$ cat src/rtl/dcache_l1_burst_adapter.sv
// L1 data-cache request port to external memory bus adapter: one outstanding request,
// line-aligned burst reads, in-order registered read return. Atomics gated by DCACHE_L1_BURST_AMO_EN.
module dcache_l1_burst_adapter #(
  parameter int LINE_W = 4,
  parameter int ADDR_W = 32
) (
  input  logic              clk,
  input  logic              rst_n,
  input  logic              req_request,
  input  logic [ADDR_W-1:0] req_addr,
  input  logic [31:0]       req_data,
  input  logic              req_rnw,
  input  logic [3:0]        req_be,
  input  logic [4:0]        req_size,
  input  logic              req_is_amo,
  input  logic [4:0]        req_amo,
  output logic              req_ack,
  output logic              rsp_data_valid,
  output logic [31:0]       rsp_data,
  output logic              mem_request,
  input  logic              mem_ready,
  output logic [ADDR_W-1:0] mem_addr,
  output logic [31:0]       mem_wdata,
  output logic              mem_we,
  output logic [3:0]        mem_be,
  output logic [4:0]        mem_len,
  output logic              mem_is_amo,
  output logic [4:0]        mem_amo,
  input  logic              mem_rvalid,
  input  logic [31:0]       mem_rdata
);

  localparam int OFF_W = $clog2(LINE_W) + 2;
  localparam logic [ADDR_W-1:0] LINE_MASK = ~((ADDR_W'(1) << OFF_W) - ADDR_W'(1));

  typedef enum logic [1:0] {IDLE, ISSUE, READ} state_t;

  state_t            state, state_nxt;
  logic              ack;
  logic [ADDR_W-1:0] cap_addr;
  logic [31:0]       cap_data;
  logic              cap_rnw;
  logic [3:0]        cap_be;
  logic [4:0]        cap_size;
  logic [4:0]        beats_left;
  logic              beat;

  always_ff @(posedge clk or negedge rst_n)
    if (!rst_n) state <= IDLE;
    else        state <= state_nxt;

  always_comb begin
    state_nxt   = state;
    ack         = 1'b0;
    mem_request = 1'b0;
    case (state)
      IDLE:    if (req_request) begin
                 ack       = 1'b1;
                 state_nxt = ISSUE;
               end
      ISSUE: begin
        mem_request = 1'b1;
        if (mem_ready) state_nxt = cap_rnw ? READ : IDLE;
      end
      READ:    if (mem_rvalid && beats_left == 5'd0) state_nxt = IDLE;
      default: state_nxt = IDLE;
    endcase
  end

  // Gate with reset so a request held during reset is never acknowledged.
  assign req_ack = ack & rst_n;
  assign beat    = (state == READ) && mem_rvalid;

  always_ff @(posedge clk or negedge rst_n) begin
    if (!rst_n) begin
      cap_addr       <= '0;
      cap_data       <= '0;
      cap_rnw        <= 1'b1;
      cap_be         <= '0;
      cap_size       <= '0;
      beats_left     <= '0;
      rsp_data_valid <= 1'b0;
      rsp_data       <= '0;
    end else begin
      if (ack) begin
        cap_addr <= req_addr;
        cap_data <= req_data;
        cap_rnw  <= req_rnw;
        cap_be   <= req_be;
        // Writes are single-beat only, so their length is forced to zero.
        cap_size <= req_rnw ? req_size : 5'd0;
      end
      if (state == ISSUE && mem_ready)
        beats_left <= cap_size;
      else if (beat && beats_left != 5'd0)
        beats_left <= beats_left - 5'd1;
      rsp_data_valid <= beat;
      if (beat) rsp_data <= mem_rdata;
    end
  end

  assign mem_addr  = (cap_size != 5'd0) ? (cap_addr & LINE_MASK) : cap_addr;
  assign mem_len   = cap_size;
  assign mem_wdata = cap_data;
  assign mem_we    = ~cap_rnw;
  assign mem_be    = cap_be;

`ifdef DCACHE_L1_BURST_AMO_EN
  logic       cap_is_amo;
  logic [4:0] cap_amo;

  always_ff @(posedge clk or negedge rst_n)
    if (!rst_n) begin
      cap_is_amo <= 1'b0;
      cap_amo    <= '0;
    end else if (ack) begin
      cap_is_amo <= req_is_amo;
      cap_amo    <= req_amo;
    end

  assign mem_is_amo = cap_is_amo;
  assign mem_amo    = cap_amo;
`else
  // Atomics collapse to plain accesses; the opcode inputs are intentionally dropped.
  logic unused_amo;
  assign unused_amo = ^{req_is_amo, req_amo};
  assign mem_is_amo = 1'b0;
  assign mem_amo    = 5'd0;
`endif

endmodule

$ cat config.mk
export PLATFORM = ihp-sg13g2
export DESIGN_NAME = dcache_l1_burst_adapter
export DESIGN_NICKNAME = d
export VERILOG_FILES = /design/src/rtl/dcache_l1_burst_adapter.sv
export SDC_FILE = /design/constraint.sdc
export NUM_CORES = 1
export LEC_CHECK = 0
export ABC_AREA = 1
export BUFFER_PORTS_ARGS = -buffer_cell sg13g2_buf_4
export CORE_MARGIN = 35
export CORE_UTILIZATION = 40
export DETAILED_ROUTE_END_ITERATION = 8
export PLACE_DENSITY = 0.78
export REMOVE_ABC_BUFFERS = 1
export SYNTH_ARGS = -nofsm -noshare
export SYNTH_HDL_FRONTEND = slang
export SYNTH_SLANG_ARGS = --single-unit
$ cat constraint.sdc
create_clock -name clk -period 1.11 [get_ports clk]
set_input_delay 0.0555 -clock clk [delete_from_list [all_inputs] [get_ports clk]]
set_output_delay 0.0555 -clock clk [all_outputs]
set_load 0.05 [all_outputs]
== Word-level counts from Yosys, hierarchy flattened ==
Cells that the tools add are included.
Storage, ports and cells
  register bits: 114
  input port bits: 117
  output and inout bits: 115
  word-level logic and storage cells: 39
Cells by class
  $add $sub $neg: 1
  equal/unequal tests: 5
  multiplexer cells: 12
  bitwise gates (word level): 2
  reduce and logical (&&, ||, !) cells: 10
Operators with widths (count)
  $mux 5: 3
  $reduce_bool 5->1: 2
  $mux 2: 4
  $ne 2x2->1 const B: 3
  $pmux 2 s3: 1
  $logic_not 5->1: 1
  $sub 5x1->5 const B: 1
  $logic_and 1x1->1: 4
  $mux 4: 1
  $mux 1: 3
  $reduce_and 3->1: 1
  $eq 2x1->1 const B: 1
  $eq 2x2->1 const B: 1
  $logic_not 2->1: 1
  $reduce_bool 2->1: 1
  $and 1x1->1: 1
  $not 1->1: 1

== Logic depth before layout (Yosys ltp) ==
Gate-level depths: netlist of run 1.
  depth in word-level cells: 5
  mapped depth: 8
  gate-level depth less buffers: 8

== Worst setup path before layout of run 1 ==
No wires, ideal clock.
  kind: reg-to-reg
  start: register state[0]
  end: register beats_left[2]
  library setup time: 0.123 ns
  arrival time: 0.891 ns
  setup slack: 0.095 ns
  stages on the path, launching flop included: 8
  path buffers: 0
  cells stage by stage: dfrbpq_1 -> inv_2 -> nor2_2 -> nand2_2 -> nand2_2 -> nand2_2 -> nor2_1 -> a21oi_1
On the way
  longest elaborated chain between the ends: 4
  elaborated cells on any way between the ends: 7
  those cells by class: eq/ne: 2; mux: 1; reduce/logical: 4
Ends and longest elaborated chain
  start: declaration: RTL line 38  | state_t state, state_nxt;
  start signal: assignment: RTL line 50  | else state <= state_nxt;
  $eq 2x2->1: RTL line 72  | assign beat = (state == READ) && mem_rvalid;
  $logic_and 1x1->1: RTL line 72
  $logic_and 1x1->1: RTL line 95  | else if (beat && beats_left != 5'd0)
  $reduce_bool 2->1 (no source line)
  end signal: assignment: RTL line 94  | beats_left <= cap_size;
  end signal: assignment: RTL line 96  | beats_left <= beats_left - 5'd1;
  end: declaration: RTL line 45  | logic [4:0] beats_left;
Parallel ways exist; a longest one is shown, timed or not.
A chain may end at the register's enable or synchronous reset.

== Worst setup path in the final report of run 1 ==
  start: register cap_size[0], in the netlist mem_len[0]
  end: output port mem_addr[0]
On the way
  longest elaborated chain between the ends: 2
Ends and longest elaborated chain
  start: declaration: RTL line 44  | logic [4:0] cap_size;
  start signal: assignment: RTL line 91  | cap_size <= req_rnw ? req_size : 5'd0;
  $reduce_bool 5->1: RTL line 102  | assign mem_addr = (cap_size != 5'd0) ? (cap_addr & LINE_MASK) : cap_addr;
  $mux 4: RTL line 102
  end: declaration: RTL line 22  | output logic [ADDR_W-1:0] mem_addr,
No other way between the ends.

==> metrics.md, run 1 <==
| Metric | Value |
|---|---|
| H-tree depth | 5 |
| WHS Path Cells | 4 |
| Period minus WS final | about 1.1 ns |
| FF-to-FF Start | state[1]$_DFFE_PN0P_ |
| Initial Util | 0.416 |
| Rel. slew slack | 0.906 |
| RSZ-0062 raised after global routing | yes |
| CP Class | register to primary output |
| Core area | between 0.02 and 0.025 mm^2 |
| Largest net degree at the start of global routing | 17 |
| PwrDens | between 1500 and 2000 mW/mm^2 |
| # setup viols final | 0 |
| Dpl cells | about 560 |
| Vias per cell | roughly 5.3 |
| IO Port Bufs | about 220 |
| Post-Layout Inst Area | around 0.015 mm^2 |
| Layout cell share with drive strength beyond 1 | 0.416 |
| Worst Path Required | 1.05 ns |
| WL/cell | roughly 37 um |
| Outcome | finished, violations left |
| Flop pwr share | 0.378 |
| Antenna violations before repair | 0 |
| P_leak | 532 nW |
| Die Span Y | 215 um |
| Worst-Margin Slew | around 0.23 ns |
| Placed cell area | around 0.012 mm^2 |
| Clock-pin slew on the worst setup and hold paths | 0.02 ns |
| Die Wd | approximately 220 um |
| R2R depth | 6 |
| Worst Setup End Kind | primary output |
| Register area share after synthesis | 0.660 |
| Max-fanout violation count | 1 |
| Pins Over Slew Limit | 0 |
| Remaining global-route overflow | 0 |
| Full die area | 0.0464 mm^2 |
| Net Sw Power | approximately 7.8 mW |
| Max Cap Violations | 0 |
| FMAX | slightly above 900 MHz |
| Synthesized area per cell | about 25 um^2 |
| Fin nets | between 800 and 900 |
| Post-route DRC | 0 |
| First-pass GRT wire length | 38500 um |
| Post-Route WL | around 28000 um |
| 1st-iter DRT viols | between 200 and 300 |
| Violations in the final reports | max-fanout violations |
| Largest cells by area after synthesis | dfrbpq_1 66%, mux2_1 21%, buf_1 2.9% |
| CP arrival | 1.02 ns |
| Min-Delay Path Class | primary input to register |
| Final Power | approximately 24 mW |
| Internal Dissipation | approximately 17 mW |
| Number of unique standard cell types used by synthesis | 19 |
| Critical Path Start Type | register |
| TritonCTS clock tree | done |
| Fillcell total | about 700 |
| Clock Latency Late Sink | approximately 0.37 ns |
| Ports | approximately 230 |
| Detailed-router iteration count before antenna repair | 4 |
| Routed Antenna Nets | 0 |
| Final Cycle Share | 0.966 |
| WHS Endpoint | mem_len[3]$_DFFE_PN0P_ |
| Sw Ratio | 0.318 |
| Clock network power share | 0.247 |
| Share of the synthesized area in the top cell type | 0.660 |
| FF-to-FF setup slack | about 0.070 ns |
| Syn Std Cell Area | 0.00847 mm^2 |
| Cells after Synth | 340 |
| GRT Total Usage | 0.0790 |
| Peak supply drop | around 33 mV |
| Yosys reg bits | 114 |
| Area growth, synth to finish | 79.6% |
| HPWL after detailed placement | ~20000 um |
| Clk sinks | about 110 |
| Gpl congestion | 0.600 |
| Yosys warning count | 1 |
| Non-Filler Instances | between 700 and 800 |
| Worst Hold Launch | req_size[3] |
| Beginning of the critical path | mem_len[0]$_DFFE_PN0P_ |
| Final worst setup slack | around 0.038 ns |
| Clock Tree Root | buf_8 |
| Maximum fanout along the worst path | 4 |
| Final Util | 0.748 |
| Fin. Hold Viols | 0 |
| Vias in the first global route | between 4k and 5k |
| Fin Clk Skew | 0.0111 ns |
| Worst reg2reg endpoint | mem_wdata[24]$_DFFE_PN0P_ |
| Comb power frac | 0.376 |
| Setup WS pre-CTS | ~0.032 ns |
| DR vias | about 4k |
| CTS max path bufs | 3 |
| TritonCTS buffer count | 49 |
| Largest area contributor in the netlist | dfrbpq_1 |
| Tapcells | 0 |
| N_diodes | 0 |
| Num rows | 37 |
==> per-stage QoR <==
| step | hold WS [ns] | setup TNS, ns |
|---|---|---|
| 2_1_floorplan | 0.153 | -88.43 |
| 3_3_place_gp | 0.223 | 0 |
| 3_5_place_dp | 0.225 | 0 |
| 4_1_cts | 0.233 | 0 |
| 5_1_grt | 0.234 | -0.100 |
| 6_report | 0.242 | 0 |
==> power groups by stage <==
stage / sequential (mW) / clock [mW] / combinational [mW]
finish: 9.23 / 6.03 / 9.18
detailed placement: 9.17 / 0 / 8.65
CTS: 9.19 / 6.03 / 9.13
global placement: 9.13 / 0 / 8.55
floorplan: 11.9 / 0 / 2.43
global route: 9.39 / 6.30 / 9.64
==> per-layer routing <==
layer	vias to the layer above	track usage	wire, um
Metal5	-	0	0
Metal3	48	0.113	11200
Metal1	2007	-	-
Metal2	1887	0.211	16200
Metal4	0	0.00256	554
==> sequential cells by signal (all words and copies together) (netlist names) <==
register / cells
state: 2
mem_len: 5
rsp_data: 32
cap_addr: 32
rsp_data_valid: 1
mem_wdata: 32
beats_left: 5
cap_rnw: 1
mem_be: 4
==> synthesized netlist by cell type (all sizes together) <==
library cell	count
tielo	1
nor3	1
nand3	3
buf	45
mux2	100
nand2b	1
o21ai	11
nor2b	8
nand2	26
inv	16
a21oi	6
nor2	7
xnor2	1
dfrbpq	114
==> placed cells by master (no fill, tap or decap), types with 2 or more instances in the layout <==
master | netlist | routed
inv_1 | 14 | 28
nand2_1 | 21 | 20
inv_2 | 2 | 2
nor2_1 | 5 | 4
nor2_2 | 2 | 3
buf_1 | 34 | 35
buf_8 | 0 | 40
tielo | 1 | 6
nand3_1 | 3 | 3
dlygate4sd3_1 | 0 | 111
nand2_2 | 5 | 6
o21ai_1 | 11 | 11
nor2b_2 | 3 | 8
a21oi_1 | 6 | 6
mux2_1 | 100 | 100
dfrbpq_1 | 114 | 109
buf_2 | 0 | 12
buf_4 | 11 | 217
buf_16 | 0 | 16
dfrbpq_2 | 0 | 5
==> worst max path at each step <==
stage / end / slack (ns) / cells after the start
2_1_floorplan: req_ack / -1.61 / 3
3_3_place_gp: mem_wdata[10]$_DFFE_PN0P_ / 0.05 / 5
3_5_place_dp: mem_wdata[4]$_DFFE_PN0P_ / 0.03 / 5
4_1_cts: mem_wdata[11]$_DFFE_PN0P_ / 0.004 / 6
5_1_grt: mem_addr[2] / -0.02 / 5
6_report: mem_addr[0] / 0.04 / 5
==> cells by family after synthesis <==
| kind of cell | after synthesis | synth area share |
|---|---|---|
| mux | 100 | 0.214 |
| simple gates | 46 | 0.0465 |
| flops | 114 | 0.660 |
| other cells | 1 | 0.000857 |
| compound gates | 17 | 0.0182 |
| buf+inv | 61 | 0.0587 |
| xor+xnor | 1 | 0.00171 |
==> final cells by class <==
type                       instances  area (um^2)  share of cell area
multi-input combinational        164         2410               0.158
clock buffer                      49         1500              0.0989
timing repair buffer             382         5490               0.361
tie                                6         43.5             0.00286
clock inverter                    14         76.2             0.00501
sequential                       114         5590               0.368
inverter                          16         90.7             0.00597
==> what timing repair did <==
| action | in CTS | in global routing |
|---|---|---|
| pin swaps | 2 | 5 |
| endpoints found under the setup margin | 5 | 16 |
| setup buffers | 2 | 6 |
| endpoints found under the hold margin | 112 | 0 |
| gates resized for setup | 15 | 5 |
| hold buffers | 111 | 0 |
==> critical path, stage by stage, from the launching register on <==
cell and delay [ns]:
dfrbpq_2 0.18, nor3_2 0.09, nand3_1 0.10, buf_4 0.12, nor2b_2 0.07, buf_8 0.10
Power figures use the tool's default switching activity.
==> run 2: changes to the inputs <==
--- a/config.mk
+++ b/config.mk
@@ -12,6 +12,7 @@
 export DETAILED_ROUTE_END_ITERATION = 8
 export PLACE_DENSITY = 0.78
 export REMOVE_ABC_BUFFERS = 1
+export SETUP_SLACK_MARGIN = 0.3
 export SYNTH_ARGS = -nofsm -noshare
 export SYNTH_HDL_FRONTEND = slang
 export SYNTH_SLANG_ARGS = --single-unit
==> run 2 against run 1 <==
  * Setup slack lost 0.11 ns
  * The run ends with max-fanout violations, negative setup slack unresolved
  * First-iteration DRC count up 5.8%
  * Largest cell class is now buffers
  * Combinational power grew 21%
  * Power is 8.2% higher
  * Critical endpoint is now state[1]$_DFFE_PN0P_
==> metrics.md, run 2 (synthesized netlist as in run 1, its figures left out) <==
| Metric | Value |
|---|---|
| Period minus WS final | 1.18 ns (+0.106 ns) |
| Final Cycle Share | 1.06 (+0.0958) |
| Dpl cells | 563 (unchanged) |
| CP Class | register to register |
| Vias per cell | 5.40 (+2.1%) |
| Rel. slew slack | 0.907 (+0.00100) |
| Core area | 0.0203 mm^2 (unchanged) |
| Worst Setup End Kind | register |
| # setup viols final | 2 (+2) |
| Hold Slack | 0.0166 ns (-0.226 ns) |
| WL/cell | 38.9 um (+3.8%) |
| Metal4 Wirelength | 322 um (-42%) |
| Max-fanout violation count | 1 (unchanged) |
| Layout cell share with drive strength beyond 1 | 0.454 (+0.0376) |
| Outcome | finished, violations left |
| Post-route DRC | 0 (unchanged) |
| Num rows | 37 (unchanged) |
| Area growth, synth to finish | 96.9% |
| Fin. Hold Viols | 0 (unchanged) |
| PwrDens | 1590 mW/mm^2 (-1.3%) |
| Gpl congestion | 0.600 (unchanged) |
| CP arrival | 1.41 ns (+0.39 ns) |
| HPWL after detailed placement | 19500 um (unchanged) |
| Maximum fanout along the worst path | 2 (-2) |
| Min-Delay Path Class | primary input to async pin |
| FF-to-FF setup slack | -0.07 ns (-0.14 ns) |
| Metal3 WL post-DR | 11800 um (+5.4%) |
| WL Metal2 | 18200 um (+12%) |
| FF-to-FF Start | state[0]$_DFFE_PN0P_ |
| N_diodes | 0 (unchanged) |
| GRT Total Usage | 0.0810 (+0.00199) |
| Detailed-router iteration count before antenna repair | 4 (unchanged) |
| Initial Util | 0.416 (unchanged) |
| Worst reg2reg endpoint | state[1]$_DFFE_PN0P_ |
| Clock Latency Late Sink | 0.36 ns (about the same) |
| Clk sinks | 114 (unchanged) |
| Violations in the final reports | max-fanout violations, negative setup slack |
| TritonCTS clock tree | done |
| Tapcells | 0 (unchanged) |
| Final worst setup slack | -0.0686 ns (-0.106 ns) |
| Ports | 232 (unchanged) |
| Most frequent cells in the layout | 202 x buf_4, 111 x dlygate4sd3_1, 108 x dfrbpq_1, 100 x mux2_1, 63 x buf_8 |
| Largest net degree at the start of global routing | 17 (unchanged) |
| IO Port Bufs | 219 (unchanged) |
| Clock Tree Root | buf_8 |
| Die Wd | 215 um (unchanged) |
| Critical Path Start Type | register |
| Peak supply drop | 15.2 mV (-54%) |
| Antenna violations before repair | 0 (unchanged) |
| FMAX | 848 MHz (-9.0%) |
| Max Cap Violations | 0 (unchanged) |
| Die Span Y | 215 um (unchanged) |
| Full die area | 0.0464 mm^2 (unchanged) |
| RSZ-0062 raised after global routing | yes |
| Post-Route WL | 30300 um (+8.4%) |
| Routed Antenna Nets | 0 (unchanged) |
| Worst-Margin Slew | 0.232 ns (-0.00251 ns) |
| DR vias | 4202 (+6.6%) |
| CTS max path bufs | 3 (unchanged) |
| 1st-iter DRT viols | 275 (+5.8%) |
| Pins Over Slew Limit | 0 (unchanged) |
| Clock-pin slew on the worst setup and hold paths | 0.02 ns (about the same) |
| Vias in the first global route | 4522 (+3.5%) |
| First-pass GRT wire length | 39800 um (+3.3%) |
| Remaining global-route overflow | 0 (unchanged) |
| Fin nets | 883 (+3.9%) |
| TritonCTS buffer count | 49 (unchanged) |
| Most common cell after layout, fill and taps aside | buf_4 |
| R2R depth | 13 (+7) |
| Worst Path Required | 1.34 ns (+0.29 ns) |
| H-tree depth | 5 (unchanged) |
| Fin Clk Skew | 0.00588 ns (-0.00522 ns) |
| P_leak | 484 nW (-9.0%) |
| Non-Filler Instances | 778 (+4.4%) |
run 2: cell count changes in the layout (fill, tap and decap cells not counted), sizes merged:
cell / change
buf: +33
run 2: layout make-up:
| class | count | area [um^2] |
|---|---|---|
| repair buffers | 415 | 6910 |
| clock buffers | 49 | 1500 |
| flip-flops and latches | 114 | 5600 |
| tie cells | 6 | 43.5 |
| multi-input cells | 164 | 2450 |
| inverters | 16 | 98.0 |
| clock inverters | 14 | 76.2 |
| fillers | 568 | 3670 |
run 2: metrics by stage:
step                cell area [um^2]  TNS [ns]  setup WS, ns  total power, mW  utilization
floorplan                       8100    -88.43         -1.61             14.3            -
global placement               11700         0        0.0495             17.7        0.573
detailed placement             11700         0        0.0320             17.8        0.573
CTS                            16000         0        0.0429             25.3        0.786
global route                   16700    -0.282        -0.123             27.3        0.820
finish                         16700   -0.0737       -0.0686             26.4        0.820
run 2: timing repair:
action                                 4_1_cts  5_1_grt
gates resized for setup                     88       54
setup endpoints to repair                  118      133
pin swaps                                   13       14
endpoints found under the hold margin      112        0
setup buffers                               28       13
hold buffers                               111        0
run 2: report_power, final:
part | switching (mW) | internal [mW] | total, mW
registers | 0.903 | 8.38 | 9.28
clock network | 1.73 | 4.30 | 6.03
logic | 5.62 | 5.50 | 11.1
total | 8.26 | 18.2 | 26.4
run 2: per-layer routing:
metal,vias to the layer above,part of all wire,global-route usage
Metal4,0,0.011,0.000379
Metal1,2082,-,-
Metal5,-,0,0
Metal3,73,0.39,0.116
Metal2,2047,0.60,0.219
run 2: how the worst max path moves through the flow:
stage	slack (ns)	to	start
6_report	-0.07	state[1]$_DFFE_PN0P_	state[0]$_DFFE_PN0P_
5_1_grt	-0.12	state[1]$_DFFE_PN0P_	state[0]$_DFFE_PN0P_
4_1_cts	0.04	mem_addr[0]	mem_len[1]$_DFFE_PN0P_
3_5_place_dp	0.03	mem_wdata[4]$_DFFE_PN0P_	state[0]$_DFFE_PN0P_
3_3_place_gp	0.05	mem_wdata[10]$_DFFE_PN0P_	state[0]$_DFFE_PN0P_
2_1_floorplan	-1.61	req_ack	state[0]$_DFFE_PN0P_
run 2: worst max-delay path, stage by stage, from the launching register on:
cell and delay, ns:
dfrbpq_2 0.18, nor2_2 0.06, buf_1 0.07, buf_1 0.07
buf_1 0.06, buf_1 0.07, buf_1 0.08, buf_1 0.07
buf_1 0.07, buf_1 0.07, buf_1 0.07, inv_1 0.04
o21ai_1 0.09, a21oi_1 0.05
==> run 3: changes to the inputs <==
--- a/config.mk
+++ b/config.mk
@@ -10,7 +10,7 @@
 export CORE_MARGIN = 35
 export CORE_UTILIZATION = 40
 export DETAILED_ROUTE_END_ITERATION = 8
-export PLACE_DENSITY = 0.78
+export PLACE_DENSITY = 0.77
 export REMOVE_ABC_BUFFERS = 1
 export SETUP_SLACK_MARGIN = 0.3
 export SYNTH_ARGS = -nofsm -noshare
==> run 3 against run 2 <==
  * The flow finishes with violations (max-fanout violations)
  * Clock skew is 0.0024 ns higher
  * Via count is 1.5% lower
  * Sequential power hardly changed
  * Sequential share of layout area is 0.33 points higher
  * Wire length is 0.89% higher
  * Non-clock buffer count is 11 lower
  * Die area stayed put
  * Setup slack better by 0.079 ns
  * Clock-buffer cell count stayed put
  * First-iteration DRC count is 37% lower
  * Combinational power hardly changed
  * Maximum frequency is 7.2% higher
  * Critical path type is now register to primary output
  * Largest power group unchanged
==> metrics.md, run 3 (synthesized netlist as in run 1, its figures left out) <==
| Metric | Value |
|---|---|
| Metal3 Use GR | 0.117 (+0.00172) |
| Fin. Hold Viols | 0 (unchanged) |
| Detailed-router iteration count before antenna repair | 4 (unchanged) |
| HPWL after detailed placement | 19600 um (+0.45%) |
| Die Span Y | 215 um (unchanged) |
| Flop pwr share | 0.354 (+0.003) |
| GR Util Metal2 | 0.221 (+0.00199) |
| Vias in the first global route | 4467 (-1.2%) |
| H-tree depth | 5 (unchanged) |
| Remaining global-route overflow | 0 (unchanged) |
| Most common cell after layout, fill and taps aside | buf_4 |
| Post-route DRC | 0 (unchanged) |
| 1st-iter DRT viols | 172 (-37%) |
| Largest net degree at the start of global routing | 17 (unchanged) |
| Full die area | 0.0464 mm^2 (unchanged) |
| Vias per cell | 5.39 (-0.13%) |
| Core area | 0.0203 mm^2 (unchanged) |
| Min-Delay Path Class | primary input to async pin |
| CP arrival | 1.04 ns (-0.37 ns) |
| First-pass GRT wire length | 40200 um (+0.90%) |
| CP Class | register to primary output |
| Outcome | finished, violations left |
| Net Sw Power | 8.27 mW (about the same) |
| GR Util Metal4 | 0.000284 (-0.0000947) |
| # setup viols final | 0 (-2) |
| Die Wd | 215 um (unchanged) |
| Initial Util | 0.416 (unchanged) |
| PwrDens | 1590 mW/mm^2 (+0.31%) |
| Fin nets | 872 (-1.2%) |
| DR vias | 4137 (-1.5%) |
| Maximum fanout along the worst path | 2 (unchanged) |
| RSZ-0062 raised after global routing | yes |
| CTS max path bufs | 3 (unchanged) |
| Pins Over Slew Limit | 0 (unchanged) |
| Internal Dissipation | 18.0 mW (-1.0%) |
| Ports | 232 (unchanged) |
| Max Cap Violations | 0 (unchanged) |
| Post-Route WL | 30600 um (+0.89%) |
| Worst Path Required | 1.05 ns (-0.29 ns) |
| P_leak | 489 nW (+0.90%) |
| Setup WS pre-CTS | 0.0653 ns (+0.0333 ns) |
| Period minus WS final | 1.10 ns (-0.0795 ns) |
| Clock-pin slew on the worst setup and hold paths | 0.02 ns (about the same) |
| Clk sinks | 114 (unchanged) |
| Most frequent cells in the layout | 204 x buf_4, 109 x dlygate4sd3_1, 108 x dfrbpq_1, 99 x mux2_1, 60 x buf_8 |
| TritonCTS buffer count | 49 (unchanged) |
| Critical Path Start Type | register |
| Fillcell total | 587 (+3.3%) |
| Worst Setup End Kind | primary output |
| Clock Tree Root | buf_8 |
| Tapcells | 0 (unchanged) |
| Peak supply drop | 43.6 mV (+190%) |
| N_diodes | 0 (unchanged) |
| Rel. slew slack | 0.904 (-0.00342) |
| TritonCTS clock tree | done |
| Antenna violations before repair | 0 (unchanged) |
| WL/cell | 39.8 um (+2.3%) |
| Sw Ratio | 0.315 (+0.00242) |
| GRT Total Usage | 0.0819 (+0.000902) |
| Violations in the final reports | max-fanout violations |
| Num rows | 37 (unchanged) |
| Area growth, synth to finish | 95.0% |
| Worst-Margin Slew | 0.241 ns (+0.00857 ns) |
| Clock network power share | 0.231 (+0.003) |
| Clock Latency Late Sink | 0.36 ns (about the same) |
| FMAX | 910 MHz (+7.2%) |
| Comb power frac | 0.415 (-0.006) |
| Routed Antenna Nets | 0 (unchanged) |
| Hold Slack | 0.0143 ns (-0.00228 ns) |
| Layout cell share with drive strength beyond 1 | 0.460 (+0.00651) |
| Max-fanout violation count | 1 (unchanged) |
| IO Port Bufs | 219 (unchanged) |
| Final worst setup slack | 0.0109 ns (+0.0795 ns) |
| Gr busiest metal | Metal2 |
| Fin Clk Skew | 0.00831 ns (+0.00242 ns) |
| Gpl congestion | 0.596 (-0.68%) |
| Final Cycle Share | 0.990 (-0.0716) |
run 3: power groups by stage:
stage / registers (mW) / logic, mW / clock network [mW]
6_report: 9.29 / 10.9 / 6.06
5_1_grt: 9.45 / 11.3 / 6.32
4_1_cts: 9.18 / 9.57 / 6.02
3_5_place_dp: 9.17 / 8.67 / 0
3_3_place_gp: 9.14 / 8.56 / 0
2_1_floorplan: 11.9 / 2.43 / 0
run 3: area by class of cell:
type                            instances  area (um^2)  share of cell area
Inverter                               16          102             0.00615
Clock buffer                           49         1500              0.0911
Clock inverter                         14         76.2             0.00462
Sequential cell                       114         5600               0.339
Timing Repair Buffer                  404         6740               0.408
Tie cell                                6         43.5             0.00264
Multi-Input combinational cell        164         2450               0.148
run 3: repair_timing:
item	CTS	global route
cloned	0	0
pin swaps	12	10
hold endpoints to repair	107	0
endpoints found under the setup margin	118	130
resized for setup	59	89
setup buffers	17	18
hold buffers	109	0
run 3: final timing paths:
path / slack (ns) / cells past startpoint / end / startpoint
setup reg to reg: 0.03 / 9 / cap_rnw$_DFFE_PN1P_ / state[0]$_DFFE_PN0P_
min in group clk: 0.24 / 4 / mem_len[3]$_DFFE_PN0P_ / req_size[3]
max in group asynchronous: 0.74 / 3 / cap_addr[25]$_DFFE_PN0P_ / rst_n
hold / removal: 0.01 / 2 / mem_wdata[7]$_DFFE_PN0P_ / rst_n
setup / recovery: 0.01 / 6 / req_ack / state[0]$_DFFE_PN0P_
hold reg to reg: 0.31 / 2 / beats_left[3]$_DFFE_PN0P_ / beats_left[3]$_DFFE_PN0P_
run 3: layer usage:
metal | up-vias | wire length (um)
Metal4 | 0 | 380
Metal3 | 54 | 11800
Metal5 | - | 0
Metal1 | 2059 | -
Metal2 | 2024 | 18400
run 3: critical path: stages (launching register included):
cell      delay [ns]
dfrbpq_2        0.18
nor2_2          0.07
nand2_2         0.08
buf_8           0.10
buf_16          0.07
nor2b_2         0.08
buf_8           0.11
run 3: stage by stage:
stage                     power [mW]  utilization  cells  area (um^2)  setup TNS [ns]
after floorplan                 14.3            -    300         8100          -88.43
after global placement          17.7        0.572    560        11600               0
after detailed placement        17.8        0.572    560        11600               0
after CTS                       24.8        0.761    749        15500               0
after global routing            27.1        0.812    767        16500          -0.112
final                           26.3        0.812    767        16500               0
